<file path="config.mk">
export PLATFORM = asap7
export DESIGN_NAME = rle_decoder
export DESIGN_NICKNAME = d
export VERILOG_FILES = /design/src/rtl/rle_pkg.sv /design/src/rtl/rle_out_reg.sv /design/src/rtl/rle_decoder.sv
export SDC_FILE = /design/constraint.sdc
export NUM_CORES = 1
export LEC_CHECK = 0
export BUFFER_PORTS_ARGS = -buffer_cell BUFx2_ASAP7_75t_R
export CAP_MARGIN = 15
export CORE_UTILIZATION = 63
export CORNER = TC
export CTS_BUF_LIST = BUFx4_ASAP7_75t_R BUFx8_ASAP7_75t_R
export CTS_CLUSTER_DIAMETER = 25
export DETAILED_ROUTE_END_ITERATION = 12
export PLACE_DENSITY = 0.88
export REMOVE_ABC_BUFFERS = 1
export SYNTH_ARGS = -nofsm -noshare
export SYNTH_HDL_FRONTEND = slang
export SYNTH_HIERARCHICAL = 1
export SYNTH_MINIMUM_KEEP_SIZE = 0
export SYNTH_SLANG_ARGS = --single-unit
</file>
<file path="constraint.sdc">
# times in ps, capacitances in fF
create_clock -name clk -period 740 [get_ports clk]
set_input_delay 74 -clock clk [delete_from_list [all_inputs] [get_ports clk]]
set_output_delay 74 -clock clk [all_outputs]
set_load 5 [all_outputs]
</file>
<file path="src/rtl/rle_pkg.sv">
// Shared constants and types for the RLE decoder: coefficient format and FSM states.
package rle_pkg;
  localparam int BLK_N  = 8;
  localparam int COEF_W = 18;
  localparam int RUN_W  = 3;

  typedef logic signed [COEF_W-1:0] coef_t;

  typedef enum logic [1:0] {IDLE, ZEROS, VALUE, FILL} rle_state_t;
endpackage

</file>
<file path="src/rtl/rle_out_reg.sv">
// Output holding register: keeps coef/idx/last/valid stable until the consumer takes them.
module rle_out_reg
  import rle_pkg::*;
(
  input  logic              clk,
  input  logic              rst_n,
  input  logic              i_load,
  input  logic [COEF_W-1:0] i_coef,
  input  logic [2:0]        i_idx,
  input  logic              i_last,
  input  logic              i_ready,
  output logic              o_valid,
  output logic [COEF_W-1:0] o_coef,
  output logic [2:0]        o_idx,
  output logic              o_last,
  output logic              o_free
);
  assign o_free = !o_valid || i_ready;

  // The top only asserts i_load while o_free is high.
  always_ff @(posedge clk or negedge rst_n) begin
    if (!rst_n) begin
      o_valid <= 1'b0;
      o_coef  <= '0;
      o_idx   <= '0;
      o_last  <= 1'b0;
    end else if (i_load) begin
      o_valid <= 1'b1;
      o_coef  <= i_coef;
      o_idx   <= i_idx;
      o_last  <= i_last;
    end else if (i_ready) begin
      o_valid <= 1'b0;
    end
  end
endmodule

</file>
<file path="src/rtl/rle_decoder.sv">
// Run-length decoder: expands (run, value, eob) tokens into 8-coefficient blocks
// with index and last markers; sticky err on tokens that overrun the block.
module rle_decoder
  import rle_pkg::*;
(
  input  logic                     clk,
  input  logic                     reset,
  input  logic                     in_valid,
  output logic                     in_ready,
  input  logic [RUN_W-1:0]         in_run,
  input  logic signed [COEF_W-1:0] in_value,
  input  logic                     in_eob,
  output logic                     out_valid,
  input  logic                     out_ready,
  output logic signed [COEF_W-1:0] out_coef,
  output logic [2:0]               out_idx,
  output logic                     out_last,
  output logic                     err
);
  rle_state_t       r_state, w_state_nxt;
  logic [2:0]       r_pos;
  logic [RUN_W-1:0] r_zcnt;
  coef_t            r_hold;
  logic             r_en;
  logic             w_free, w_accept, w_ovf, w_close, w_emit;
  logic [3:0]       w_sum;
  coef_t            w_coef;

  assign w_sum    = {1'b0, r_pos} + {1'b0, in_run};
  assign w_ovf    = !in_eob && w_sum[3];
  // An overflowing token closes the block exactly like an eob.
  assign w_close  = in_eob || w_ovf;
  assign in_ready = r_en && (r_state == IDLE) && w_free;
  assign w_accept = in_valid && in_ready;

  // in_ready stays low until the first edge after reset release.
  always_ff @(posedge clk or negedge reset) begin
    if (!reset) r_en <= 1'b0;
    else        r_en <= 1'b1;
  end

  always_ff @(posedge clk or negedge reset) begin
    if (!reset) r_state <= IDLE;
    else        r_state <= w_state_nxt;
  end

  always_comb begin
    w_state_nxt = r_state;
    case (r_state)
      IDLE:
        if (w_accept) begin
          if (w_close)          w_state_nxt = (r_pos == 3'(BLK_N-1)) ? IDLE : FILL;
          else if (in_run == 0) w_state_nxt = IDLE;
          else if (in_run == 1) w_state_nxt = VALUE;
          else                  w_state_nxt = ZEROS;
        end
      ZEROS: if (w_free && r_zcnt == 1)             w_state_nxt = VALUE;
      VALUE: if (w_free)                            w_state_nxt = IDLE;
      FILL:  if (w_free && r_pos == 3'(BLK_N-1))    w_state_nxt = IDLE;
      default:                                      w_state_nxt = IDLE;
    endcase
  end

  always_comb begin
    w_emit = 1'b0;
    w_coef = '0;
    case (r_state)
      IDLE: begin
        w_emit = w_accept;
        if (!w_close && in_run == 0) w_coef = in_value;
      end
      VALUE: begin
        w_emit = w_free;
        w_coef = r_hold;
      end
      default: w_emit = w_free;
    endcase
  end

  always_ff @(posedge clk or negedge reset) begin
    if (!reset) begin
      r_pos  <= '0;
      r_zcnt <= '0;
      r_hold <= '0;
      err    <= 1'b0;
    end else begin
      if (w_emit) r_pos <= r_pos + 3'd1;
      if (w_accept && w_ovf) err <= 1'b1;
      if (w_accept && !w_close && in_run != 0) begin
        r_hold <= in_value;
        r_zcnt <= in_run - 1'b1;
      end else if (r_state == ZEROS && w_free) begin
        r_zcnt <= r_zcnt - 1'b1;
      end
    end
  end

  rle_out_reg u_out (
    .clk    (clk),
    .rst_n  (reset),
    .i_load (w_emit),
    .i_coef (w_coef),
    .i_idx  (r_pos),
    .i_last (r_pos == 3'(BLK_N-1)),
    .i_ready(out_ready),
    .o_valid(out_valid),
    .o_coef (out_coef),
    .o_idx  (out_idx),
    .o_last (out_last),
    .o_free (w_free)
  );
endmodule

</file>
==> results of run 1 <==
## layout make-up
cell class              instances  area [µm²]
repair buffers                 50       3.645
fillers                       327       15.41
clock buffers                   7      0.7873
multi-input cells             161       17.23
flip-flops and latches         51       19.33
inverters                      56       2.522
clock inverters                 1      0.1021
tie cells                      52       2.274
well taps                      58       1.691
## path summary, 6_finish.rpt
check | from | end | slack [ps] | cells past startpoint
max | r_state[0] | r_hold[7] | 348 | 4
min | in_value[9] | r_hold[9] | 44 | 3
max reg2reg | r_state[0] | r_hold[7] | 348 | 4
min reg2reg | err | err | 68 | 2
max in group asynchronous | reset | r_en | 639 | 1
min in group asynchronous | reset | u_out/o_idx[2] | 53 | 1
## synth_stat cells
cell / instances / share of area, %
AND5x2: 2 / 1.4
INVx2: 2 / 0.28
OR4x1: 1 / 0.25
NAND3x1: 2 / 0.78
AO32x2: 10 / 3.2
OR3x1: 4 / 0.85
OA22x2: 1 / 0.35
OA21x2: 4 / 0.99
AO21x1: 27 / 5.7
OA31x2: 2 / 1.1
AOI211x1: 3 / 1.3
AND4x1: 3 / 0.74
OAI22x1: 1 / 0.35
AO31x2: 2 / 1.1
AO21x2: 20 / 4.9
NOR3x1: 1 / 0.39
XNOR2x2: 2 / 0.78
OR2x2: 2 / 0.42
AO32x1: 8 / 2.3
AND3x1: 25 / 5.3
OA211x2: 2 / 0.56
NAND2x1: 6 / 1.3
AOI22x1: 1 / 0.35
AO221x1: 1 / 0.35
AO22x1: 2 / 0.63
DFFASRHQNx1: 51 / 47
AND2x2: 26 / 5.5
TIEHIx1: 2 / 0.21
NOR2x1: 1 / 0.21
INVx1: 53 / 5.6
BUFx2: 15 / 2.6
BUFx6f: 7 / 2.5
BUFx3: 1 / 0.21
XOR2x2: 1 / 0.39
OAI21x1: 1 / 0.28
INVx4: 1 / 0.21
## placed cells by master, fill, tap and decap left out, drive strengths merged, types with 4 or more instances in the layout
cell type and count:
INV 57, BUF 57, TIEHI 52, DFFASRHQN 51
AO21 47, AND2 26, AND3 25, AO32 18
NAND2 6, OA21 4, OR3 4
## kinds of logic after synthesis
family,share of synthesized area (%)
buffers and inverters,11.42
AO/OA/AOI/OAI,23.40
other,0.2114
flip-flops,46.72
AND/OR/NAND/NOR,17.09
XOR/XNOR,1.163
## report_power, final
group          switching [W]  internal (W)
clock              0.0000253     0.0000201
sequential         0.0000219      0.000107
combinational      0.0000903     0.0000651
## through the flow
step / instances / instance area [µm²] / hold slack [ps]
floorplan: 320 / 41.36 / 52.84
global placement: 428 / 46.70 / 67.58
detailed placement: 428 / 46.70 / 68.01
CTS: 436 / 47.59 / 43.87
global route: 436 / 47.59 / 42.85
finish: 436 / 47.59 / 44.20
## state kept, by name (all words and copies together), names as in the netlist
name           flops
r_hold            18
u_out/o_idx        3
r_pos              3
err                1
u_out/o_valid      1
r_en               1
u_out/o_last       1
r_state            2
r_zcnt             3
u_out/o_coef      18
## worst max-delay path, cell delays in order, from the launching register on
cell	delay, ps
DFFASRHQNx1	128
AND5x2	67
AND2x2	53
NAND2x1	79
AO21x1	36
## routing by layer
| layer | vias to the layer above | global-route usage [%] | wire, µm | part of all wire, % |
|---|---|---|---|---|
| M2 | 1499 | 19.86 | 238 | 33 |
| M6 | 0 | 0 | 0 | 0 |
| M7 | - | 0 | 0 | 0 |
| M4 | 39 | 2.920 | 85 | 12 |
| M3 | 230 | 18.57 | 356 | 50 |
| M5 | 0 | 3.297 | 36 | 5.0 |
| M1 | 1096 | - | - | - |
==> flow_metrics.py, run 1 <==
metrics = {
    "timing": {
        "slew_violations": 0,
        "finalCritPeriodShare_pct": 52.98,
        "fin_crit_ps": 392.0,
        "finalSetupTns_ps": 0,
        "skew_ps": 3.753,
        "rsz0062_at_grt": "false",
        "worst_pin_slew_ps": 222.0,
        "hold_viol_final": 0,
        "max_freq_ghz": 2.551,
        "slew_headroom_pct": 30.63,
        "final.setup.worst_slack_ps": 348.0,
        "setup_viol": 0,
    },
    "die": {
        "floorplan.die_area_um2": 102.1,
        "die_w_um": 10.10,
        "core_um2": 63.00,
        "io_pins": 51,
        "initial_core_util_pct": 65.68,
        "chipHeight_um": 10.10,
        "rows": 29,
    },
    "worst_setup_path": {
        "crit_fanout": 25,
        "setup.worst_path.start_class": "register",
        "required_ps": 780,
        "endpoint_kind": "register",
        "worstSetupPathType": "reg2reg",
        "cp.arrival_ps": 432,
    },
    "clock_network": {
        "cts_hold_buffers": 0,
        "cts_tree": "done",
        "cts_resized": 0,
        "insertion_delay_ps": 58,
        "clock_path_buffers": 2,
        "numClockSinks": 51,
        "cts_buffers": 5,
        "clkTransAtPathRegs_ps": 28,
        "cts_root_buf": "BUFx4",
        "htree_levels": 2,
        "cts_setup_buffers": 0,
    },
    "power_and_ir_drop": {
        "vdd_drop_max_v": 0.001869,
        "p_leak_nw": 33.09,
        "power.total_w": 0.0003302,
        "p_per_area_mw_per_mm2": 6939,
    },
    "routing": {
        "viasPerCell": 6.569,
        "avgRoutedWirePerCell_um": 1.644,
        "route.detailed.drc": 0,
        "vias": 2864,
        "firstDrtPassIters": 4,
        "drt_wl_total_um": 717,
        "drtIter0Drc": 73,
        "ant_nets": 0,
    },
    "logic_synthesis": {
        "synth.distinct_cells": 36,
        "synth_area_per_cell_um2": 0.1412,
        "syn_inst": 293,
        "synth.ff_latch_count": 51,
        "yosys_warnings": 33,
        "ys_seq_area_share_pct": 46.72,
        "syn-cell-area_um2": 41.38,
    },
    "hold_path": {
        "hold_path.class": "in2reg",
    },
    "global_routing": {
        "grt_max_degree": 52,
        "grt_pass1_wl_um": 1207,
        "grt_usage_pct": 9.109,
        "grt_pass1_vias": 2810,
        "gr-total-overflow": 0,
    },
    "layout": {
        "fin_util_pct": 75.54,
        "area.growth.synth_to_final_pct": 15.01,
        "drive_above_1_share_pct": 35.71,
        "nets": 403,
        "diodes": 0,
    },
    "placement": {
        "place_ws_ps": 351.8,
        "port_buffers": 50,
        "gp_congestion": 0.5450,
        "dpl.hpwl_um": 501.7,
    },
    "run_status": {
        "status": "finished clean",
    },
    "flow_run": {
        "maxCapViolCount": 0,
    },
}
Note: power is estimated with default switching activity, not from simulation.
==> run 2, diff against run 1 <==
--- a/config.mk
+++ b/config.mk
@@ -7,12 +7,12 @@
 export LEC_CHECK = 0
 export BUFFER_PORTS_ARGS = -buffer_cell BUFx2_ASAP7_75t_R
 export CAP_MARGIN = 15
-export CORE_UTILIZATION = 63
+export CORE_UTILIZATION = 53
 export CORNER = TC
 export CTS_BUF_LIST = BUFx4_ASAP7_75t_R BUFx8_ASAP7_75t_R
 export CTS_CLUSTER_DIAMETER = 25
 export DETAILED_ROUTE_END_ITERATION = 12
-export PLACE_DENSITY = 0.88
+export PLACE_DENSITY = 0.8
 export REMOVE_ABC_BUFFERS = 1
 export SYNTH_ARGS = -nofsm -noshare
 export SYNTH_HDL_FRONTEND = slang
==> constraint.sdc (replaced) <==
# times in ps, capacitances in fF
create_clock -name clk -period 353 [get_ports clk]
set_input_delay 35.3 -clock clk [delete_from_list [all_inputs] [get_ports clk]]
set_output_delay 35.3 -clock clk [all_outputs]
set_load 5 [all_outputs]
==> flow_metrics.py, run 2 (synthesis results as in run 1) <==
metrics = {
    "clock_network": {
        "cts_hold_buffers": 0,
        "numClockSinks": 51,
        "insertion_delay_ps": 58,
        "cts_setup_buffers": 0,
        "htree_levels": 2,
        "cts_tree": "done",
        "cts_root_buf": "BUFx4",
        "cts_buffers": 5,
        "clock_path_buffers": 2,
        "cts_resized": 0,
        "clkTransAtPathRegs_ps": 29,
    },
    "die": {
        "rows": 32,
        "chipHeight_um": 10.84,
        "io_pins": 51,
        "die_w_um": 10.84,
        "core_um2": 76.05,
        "initial_core_util_pct": 54.41,
        "floorplan.die_area_um2": 117.4,
    },
    "global_routing": {
        "grt_pass1_wl_um": 1242,
        "grt_max_degree": 52,
        "grt_busiest_layer": "M2",
        "m4_usage_pct": 2.273,
        "grtUsagem3_pct": 16.05,
        "grt_usage_pct": 7.873,
        "use_m2_pct": 17.43,
        "gr-total-overflow": 0,
        "grt_pass1_vias": 2753,
    },
    "timing": {
        "finalSetupTns_ps": 0,
        "slew_violations": 0,
        "finalCritPeriodShare_pct": 88.34,
        "setup_viol": 0,
        "skew_ps": 3.590,
        "hold_viol_final": 0,
        "fin_crit_ps": 311.8,
        "worst_pin_slew_ps": 226.0,
        "max_freq_ghz": 3.207,
        "slew_headroom_pct": 29.36,
        "rsz0062_at_grt": "false",
    },
    "layout": {
        "fillers": 436,
        "stdcell_area_um2": 48.13,
        "seqCellArea_um2": 19.33,
        "stdcell_count": 447,
        "layout_commonest_cell": "INVx1",
        "final_cell_mix": "53 x INVx1, 52 x TIEHIx1, 51 x DFFASRHQNx1",
        "area.growth.synth_to_final_pct": 16.31,
        "multi_input_area_um2": 17.23,
        "drive_above_1_share_pct": 36.55,
        "top_regs": "r_hold: 18 flops, u_out/o_coef: 18 flops",
        "fin_util_pct": 63.29,
        "diodes": 0,
        "nets": 409,
    },
    "power_and_ir_drop": {
        "seqPwrFrac_pct": 37.5,
        "p_leak_nw": 33.84,
        "switching_share_pct": 42.12,
        "p_int_w": 0.0003974,
        "power_switching_w": 0.0002892,
        "power.total_w": 0.0006866,
        "p_comb_share_pct": 50.5,
        "power_frac_clock_pct": 12.0,
        "p_per_area_mw_per_mm2": 14270,
        "vdd_drop_max_v": 0.003674,
    },
    "worst_setup_path": {
        "r2r_start": "u_out/o_valid",
        "cp.arrival_ps": 353,
        "setup.worst_path.start_class": "register",
        "startpoint": "u_out/o_valid",
        "crit_fanout": 23,
        "endpoint_kind": "register",
        "worstSetupPathType": "reg2reg",
        "required_ps": 394,
    },
    "hold_path": {
        "worstHoldStart": "in_value[6]",
        "hold_path.class": "in2reg",
    },
    "placement": {
        "dpl.hpwl_um": 520,
        "post_dp_cell_area_um2": 47.46,
        "dp_cells": 440,
        "gp_congestion": 0.5344,
        "port_buffers": 50,
    },
    "routing": {
        "ant_nets": 0,
        "vias": 2817,
        "route.detailed.drc": 0,
        "drtIter0Drc": 60,
        "drt_wl_total_um": 727,
        "firstDrtPassIters": 3,
        "viasPerCell": 6.302,
        "avgRoutedWirePerCell_um": 1.626,
    },
    "flow_run": {
        "maxCapViolCount": 0,
    },
    "run_status": {
        "status": "finished clean",
    },
}
[run 2: changes by cell type in the layout (fill, tap and decap cells not counted)]
cell,before,now
BUFx8,1,0
INVx3,0,1
BUFx4,6,5
INVx5,1,0
BUFx6f,0,1
BUFx3,0,5
INVx4,1,2
[run 2: power groups by stage]
| stage | Sequential [W] | Combinational [W] | Clock, W |
|---|---|---|---|
| global route | 0.000260 | 0.000366 | 0.0000870 |
| global placement | 0.000262 | 0.000343 | 0 |
| floorplan | 0.000268 | 0.000264 | 0 |
| CTS | 0.000258 | 0.000348 | 0.0000828 |
| finish | 0.000258 | 0.000347 | 0.0000821 |
| detailed placement | 0.000262 | 0.000347 | 0 |
[run 2: worst paths after layout]
| path | end | slack, ps | depth (start not counted) |
|---|---|---|---|
| setup / recovery | u_out/o_idx[0] | 41 | 5 |
| hold / removal | r_hold[6] | 4 | 3 |
| hold reg to reg | err | 67 | 2 |
| setup reg to reg | u_out/o_idx[0] | 41 | 5 |
| max in group asynchronous | r_zcnt[2] | 290 | 1 |
| min in group asynchronous | r_pos[2] | 13 | 1 |
[run 2: area by class of cell]
cell class	instances	area share, %
Clock buffer	5	1.060
Clock inverter	2	0.3332
Inverter	56	5.241
Multi-Input combinational cell	161	35.81
Sequential cell	51	40.17
Tap cell	64	3.878
Tie cell	52	4.726
Timing Repair Buffer	56	8.785
[run 2: per-stage QoR]
| step | hold WS (ps) | worst slack, ps |
|---|---|---|
| 6_report | 3.970 | 41.15 |
| 5_1_grt | 3.380 | 28.13 |
| 4_1_cts | 4.903 | 43.35 |
| 3_5_place_dp | 67.69 | 45.17 |
| 3_3_place_gp | 67.50 | 49.89 |
| 2_1_floorplan | 14.14 | 23.41 |
[run 2: worst max-delay path: stages (launching register included)]
cell	delay (ps)
DFFASRHQNx1	65
OR2x2	40
AND5x2	45
OA21x2	49
INVx2	54
AO21x2	36
[run 2: layer usage]
metal | share of wire [%] | wire, µm | vias to the layer above
M1 | - | - | 1107
M2 | 36 | 260 | 1506
M3 | 50 | 360 | 173
M4 | 10 | 75 | 31
M5 | 4.3 | 31 | 0
M6 | 0 | 0 | 0
M7 | 0 | 0 | -
==> run 3, diff against run 2 <==
--- a/config.mk
+++ b/config.mk
@@ -14,8 +14,7 @@
 export DETAILED_ROUTE_END_ITERATION = 12
 export PLACE_DENSITY = 0.8
 export REMOVE_ABC_BUFFERS = 1
+export SETUP_SLACK_MARGIN = 20.0
 export SYNTH_ARGS = -nofsm -noshare
 export SYNTH_HDL_FRONTEND = slang
-export SYNTH_HIERARCHICAL = 1
-export SYNTH_MINIMUM_KEEP_SIZE = 0
 export SYNTH_SLANG_ARGS = --single-unit
==> flow_metrics.py, run 3 <==
metrics = {
    "run_status": {
        "status": "finished clean",
    },
    "worst_setup_path": {
        "setup.worst_path.start_class": "register",
        "crit_fanout": 16,
        "required_ps": 407,
        "crit_slowest_cell": "DFFASRHQNx1",
        "worstSetupPathType": "reg2reg",
        "cp.arrival_ps": 371,
        "endpoint_kind": "register",
        "critical_path.cell_chain": "OR2x6 -> AND5x2 -> OA211x2 -> BUFx3 -> AOI211x1 -> OR4x1",
        "critPathMaxStageDelay_ps": 71,
    },
    "logic_synthesis": {
        "async_flop_share_pct": 100.0,
        "yosys_warnings": 1,
        "synth_top_area_share_pct": 47.54,
        "synth.most_common_cell": "INVx1",
        "synth_top_area_cell": "DFFASRHQNx1",
        "syn_inst": 281,
        "synth_area_per_cell_um2": 0.1447,
        "synth-main-ff-cell": "DFFASRHQNx1",
        "synth.ff_latch_count": 51,
        "syn-cell-area_um2": 40.66,
        "netlist_top_cells_count": "56 x INVx1, 51 x DFFASRHQNx1, 37 x AOI21x1, 23 x AND3x1, 21 x OA211x2",
        "ys_seq_area_share_pct": 47.54,
        "synth.distinct_cells": 30,
        "synth_top_cells_by_area": "DFFASRHQNx1 48%, AOI21x1 11%, INVx1 6.0%",
    },
    "die": {
        "floorplan.die_area_um2": 115.8,
        "die_w_um": 10.76,
        "chipHeight_um": 10.76,
        "initial_core_util_pct": 54.13,
        "rows": 32,
        "core_um2": 75.12,
        "io_pins": 51,
    },
    "timing": {
        "finalSetupTns_ps": 0,
        "worst_pin_slew_ps": 251.5,
        "fin_crit_ps": 317.6,
        "final.setup.worst_slack_ps": 35.39,
        "setup_viol": 0,
        "finalCritPeriodShare_pct": 89.97,
        "skew_ps": 3.686,
        "max_freq_ghz": 3.149,
        "hold_viol_final": 0,
        "rsz0062_at_grt": "false",
        "slew_headroom_pct": 21.41,
        "slew_violations": 0,
    },
    "layout": {
        "fillers": 411,
        "area.growth.synth_to_final_pct": 18.89,
        "final_cell_mix": "56 x INVx1, 52 x TIEHIx1, 51 x DFFASRHQNx1, 51 x BUFx2, 37 x AOI21x1",
        "top_regs": "r_hold: 18 flops, u_out.o_coef: 18 flops",
        "diodes": 0,
        "layout_commonest_cell": "INVx1",
        "drive_above_1_share_pct": 27.56,
        "seqCellArea_um2": 19.33,
        "multi_input_area_um2": 17.19,
        "nets": 406,
    },
    "routing": {
        "top_layer_used": "M5",
        "ant_nets": 0,
        "route.detailed.drc": 0,
        "avgRoutedWirePerCell_um": 1.717,
        "drt_wl_total_um": 764,
        "firstDrtPassIters": 4,
        "wl_m3_um": 400,
        "drtIter0Drc": 113,
        "wl_m2_um": 254,
        "vias": 2965,
        "m4WireLength_um": 79,
        "viasPerCell": 6.663,
    },
    "clock_network": {
        "clkTransAtPathRegs_ps": 26,
        "cts_resized": 0,
        "insertion_delay_ps": 58,
        "cts_buffers": 5,
        "clock_path_buffers": 2,
        "cts_root_buf": "BUFx4",
        "cts_tree": "done",
        "cts_setup_buffers": 0,
        "cts_hold_buffers": 1,
        "htree_levels": 2,
        "numClockSinks": 51,
    },
    "placement": {
        "gp_congestion": 0.5284,
        "place_ws_ps": 41.01,
        "port_buffers": 50,
        "dpl.hpwl_um": 562.2,
    },
    "power_and_ir_drop": {
        "vdd_drop_max_v": 0.003977,
        "p_leak_nw": 30.26,
        "p_per_area_mw_per_mm2": 18680,
    },
    "flow_run": {
        "maxCapViolCount": 0,
    },
    "global_routing": {
        "grt_usage_pct": 8.455,
        "grt_max_degree": 52,
        "grt_pass1_wl_um": 1259,
        "grt_pass1_vias": 2762,
        "gr-total-overflow": 0,
    },
    "hold_path": {
        "hold_path.class": "in2async",
    },
}
-- run 3: kinds of logic (layout without fill, tap and decap cells) --
kind of cell    count (synthesis)  count (layout)  share of synthesized area, %
simple gates                   66              66                         16.06
buf+inv                        74             123                         10.08
flops                          51              51                         47.54
compound gates                 84              84                         24.24
xor+xnor                        5               5                         1.972
other cells                     1              52                        0.1076
-- run 3: path summary, 6_finish.rpt --
check | startpoint | end | slack [ps] | cells past startpoint
max | u_out.o_valid | r_zcnt[1] | 35 | 6
min | reset | u_out.o_coef[5] | 9 | 1
max reg2reg | u_out.o_valid | r_zcnt[1] | 35 | 6
min reg2reg | err | err | 55 | 1
max in group asynchronous | reset | u_out.o_valid | 283 | 1
min in group clk | in_value[12] | r_hold[12] | 15 | 4
-- run 3: final cells by class --
type	count	share of cell area, %
Inverter	56	5.066
Timing Repair Buffer	59	9.258
Clock inverter	2	0.3016
Tap cell	64	3.860
Clock buffer	6	1.267
Tie cell	52	4.704
Sequential cell	51	39.99
Multi-Input combinational cell	155	35.55
-- run 3: per-stage QoR --
| step | instance area [µm²] | std cells | util (%) | hold slack (ps) | power (W) |
|---|---|---|---|---|---|
| 6_report | 48.35 | 445 | 64.36 | 9.160 | 0.0009030 |
| 3_3_place_gp | 47.52 | 436 | 63.26 | 55.60 | 0.0008163 |
| 4_1_cts | 48.35 | 445 | 64.36 | 13.51 | 0.0009067 |
| 3_5_place_dp | 47.52 | 436 | 63.26 | 56.58 | 0.0008235 |
| 5_1_grt | 48.35 | 445 | 64.36 | 13.48 | 0.0009377 |
| 2_1_floorplan | 41.25 | 314 | - | 14.14 | 0.0007141 |
-- run 3: power by group --
group	switching, W	internal (W)
registers	0.0000690	0.000291
clock network	0.0000530	0.0000329
logic	0.000260	0.000197
total	0.000382	0.000521
-- run 3: critical path: cells and delay by family, from the launching register on --
| family | cells | cell delay (ps) |
|---|---|---|
| flip-flops | 1 | 71 |
| buffers and inverters | 1 | 42 |
| AO/OA/AOI/OAI | 2 | 76 |
| AND/OR/NAND/NOR | 3 | 121 |
-- run 3: metal layers --
metal | vias to the layer above | GRT usage (%)
M7 | - | 0
M6 | 0 | 0
M5 | 0 | 3.094
M4 | 36 | 2.044
M3 | 196 | 17.72
M2 | 1621 | 18.49
M1 | 1112 | -
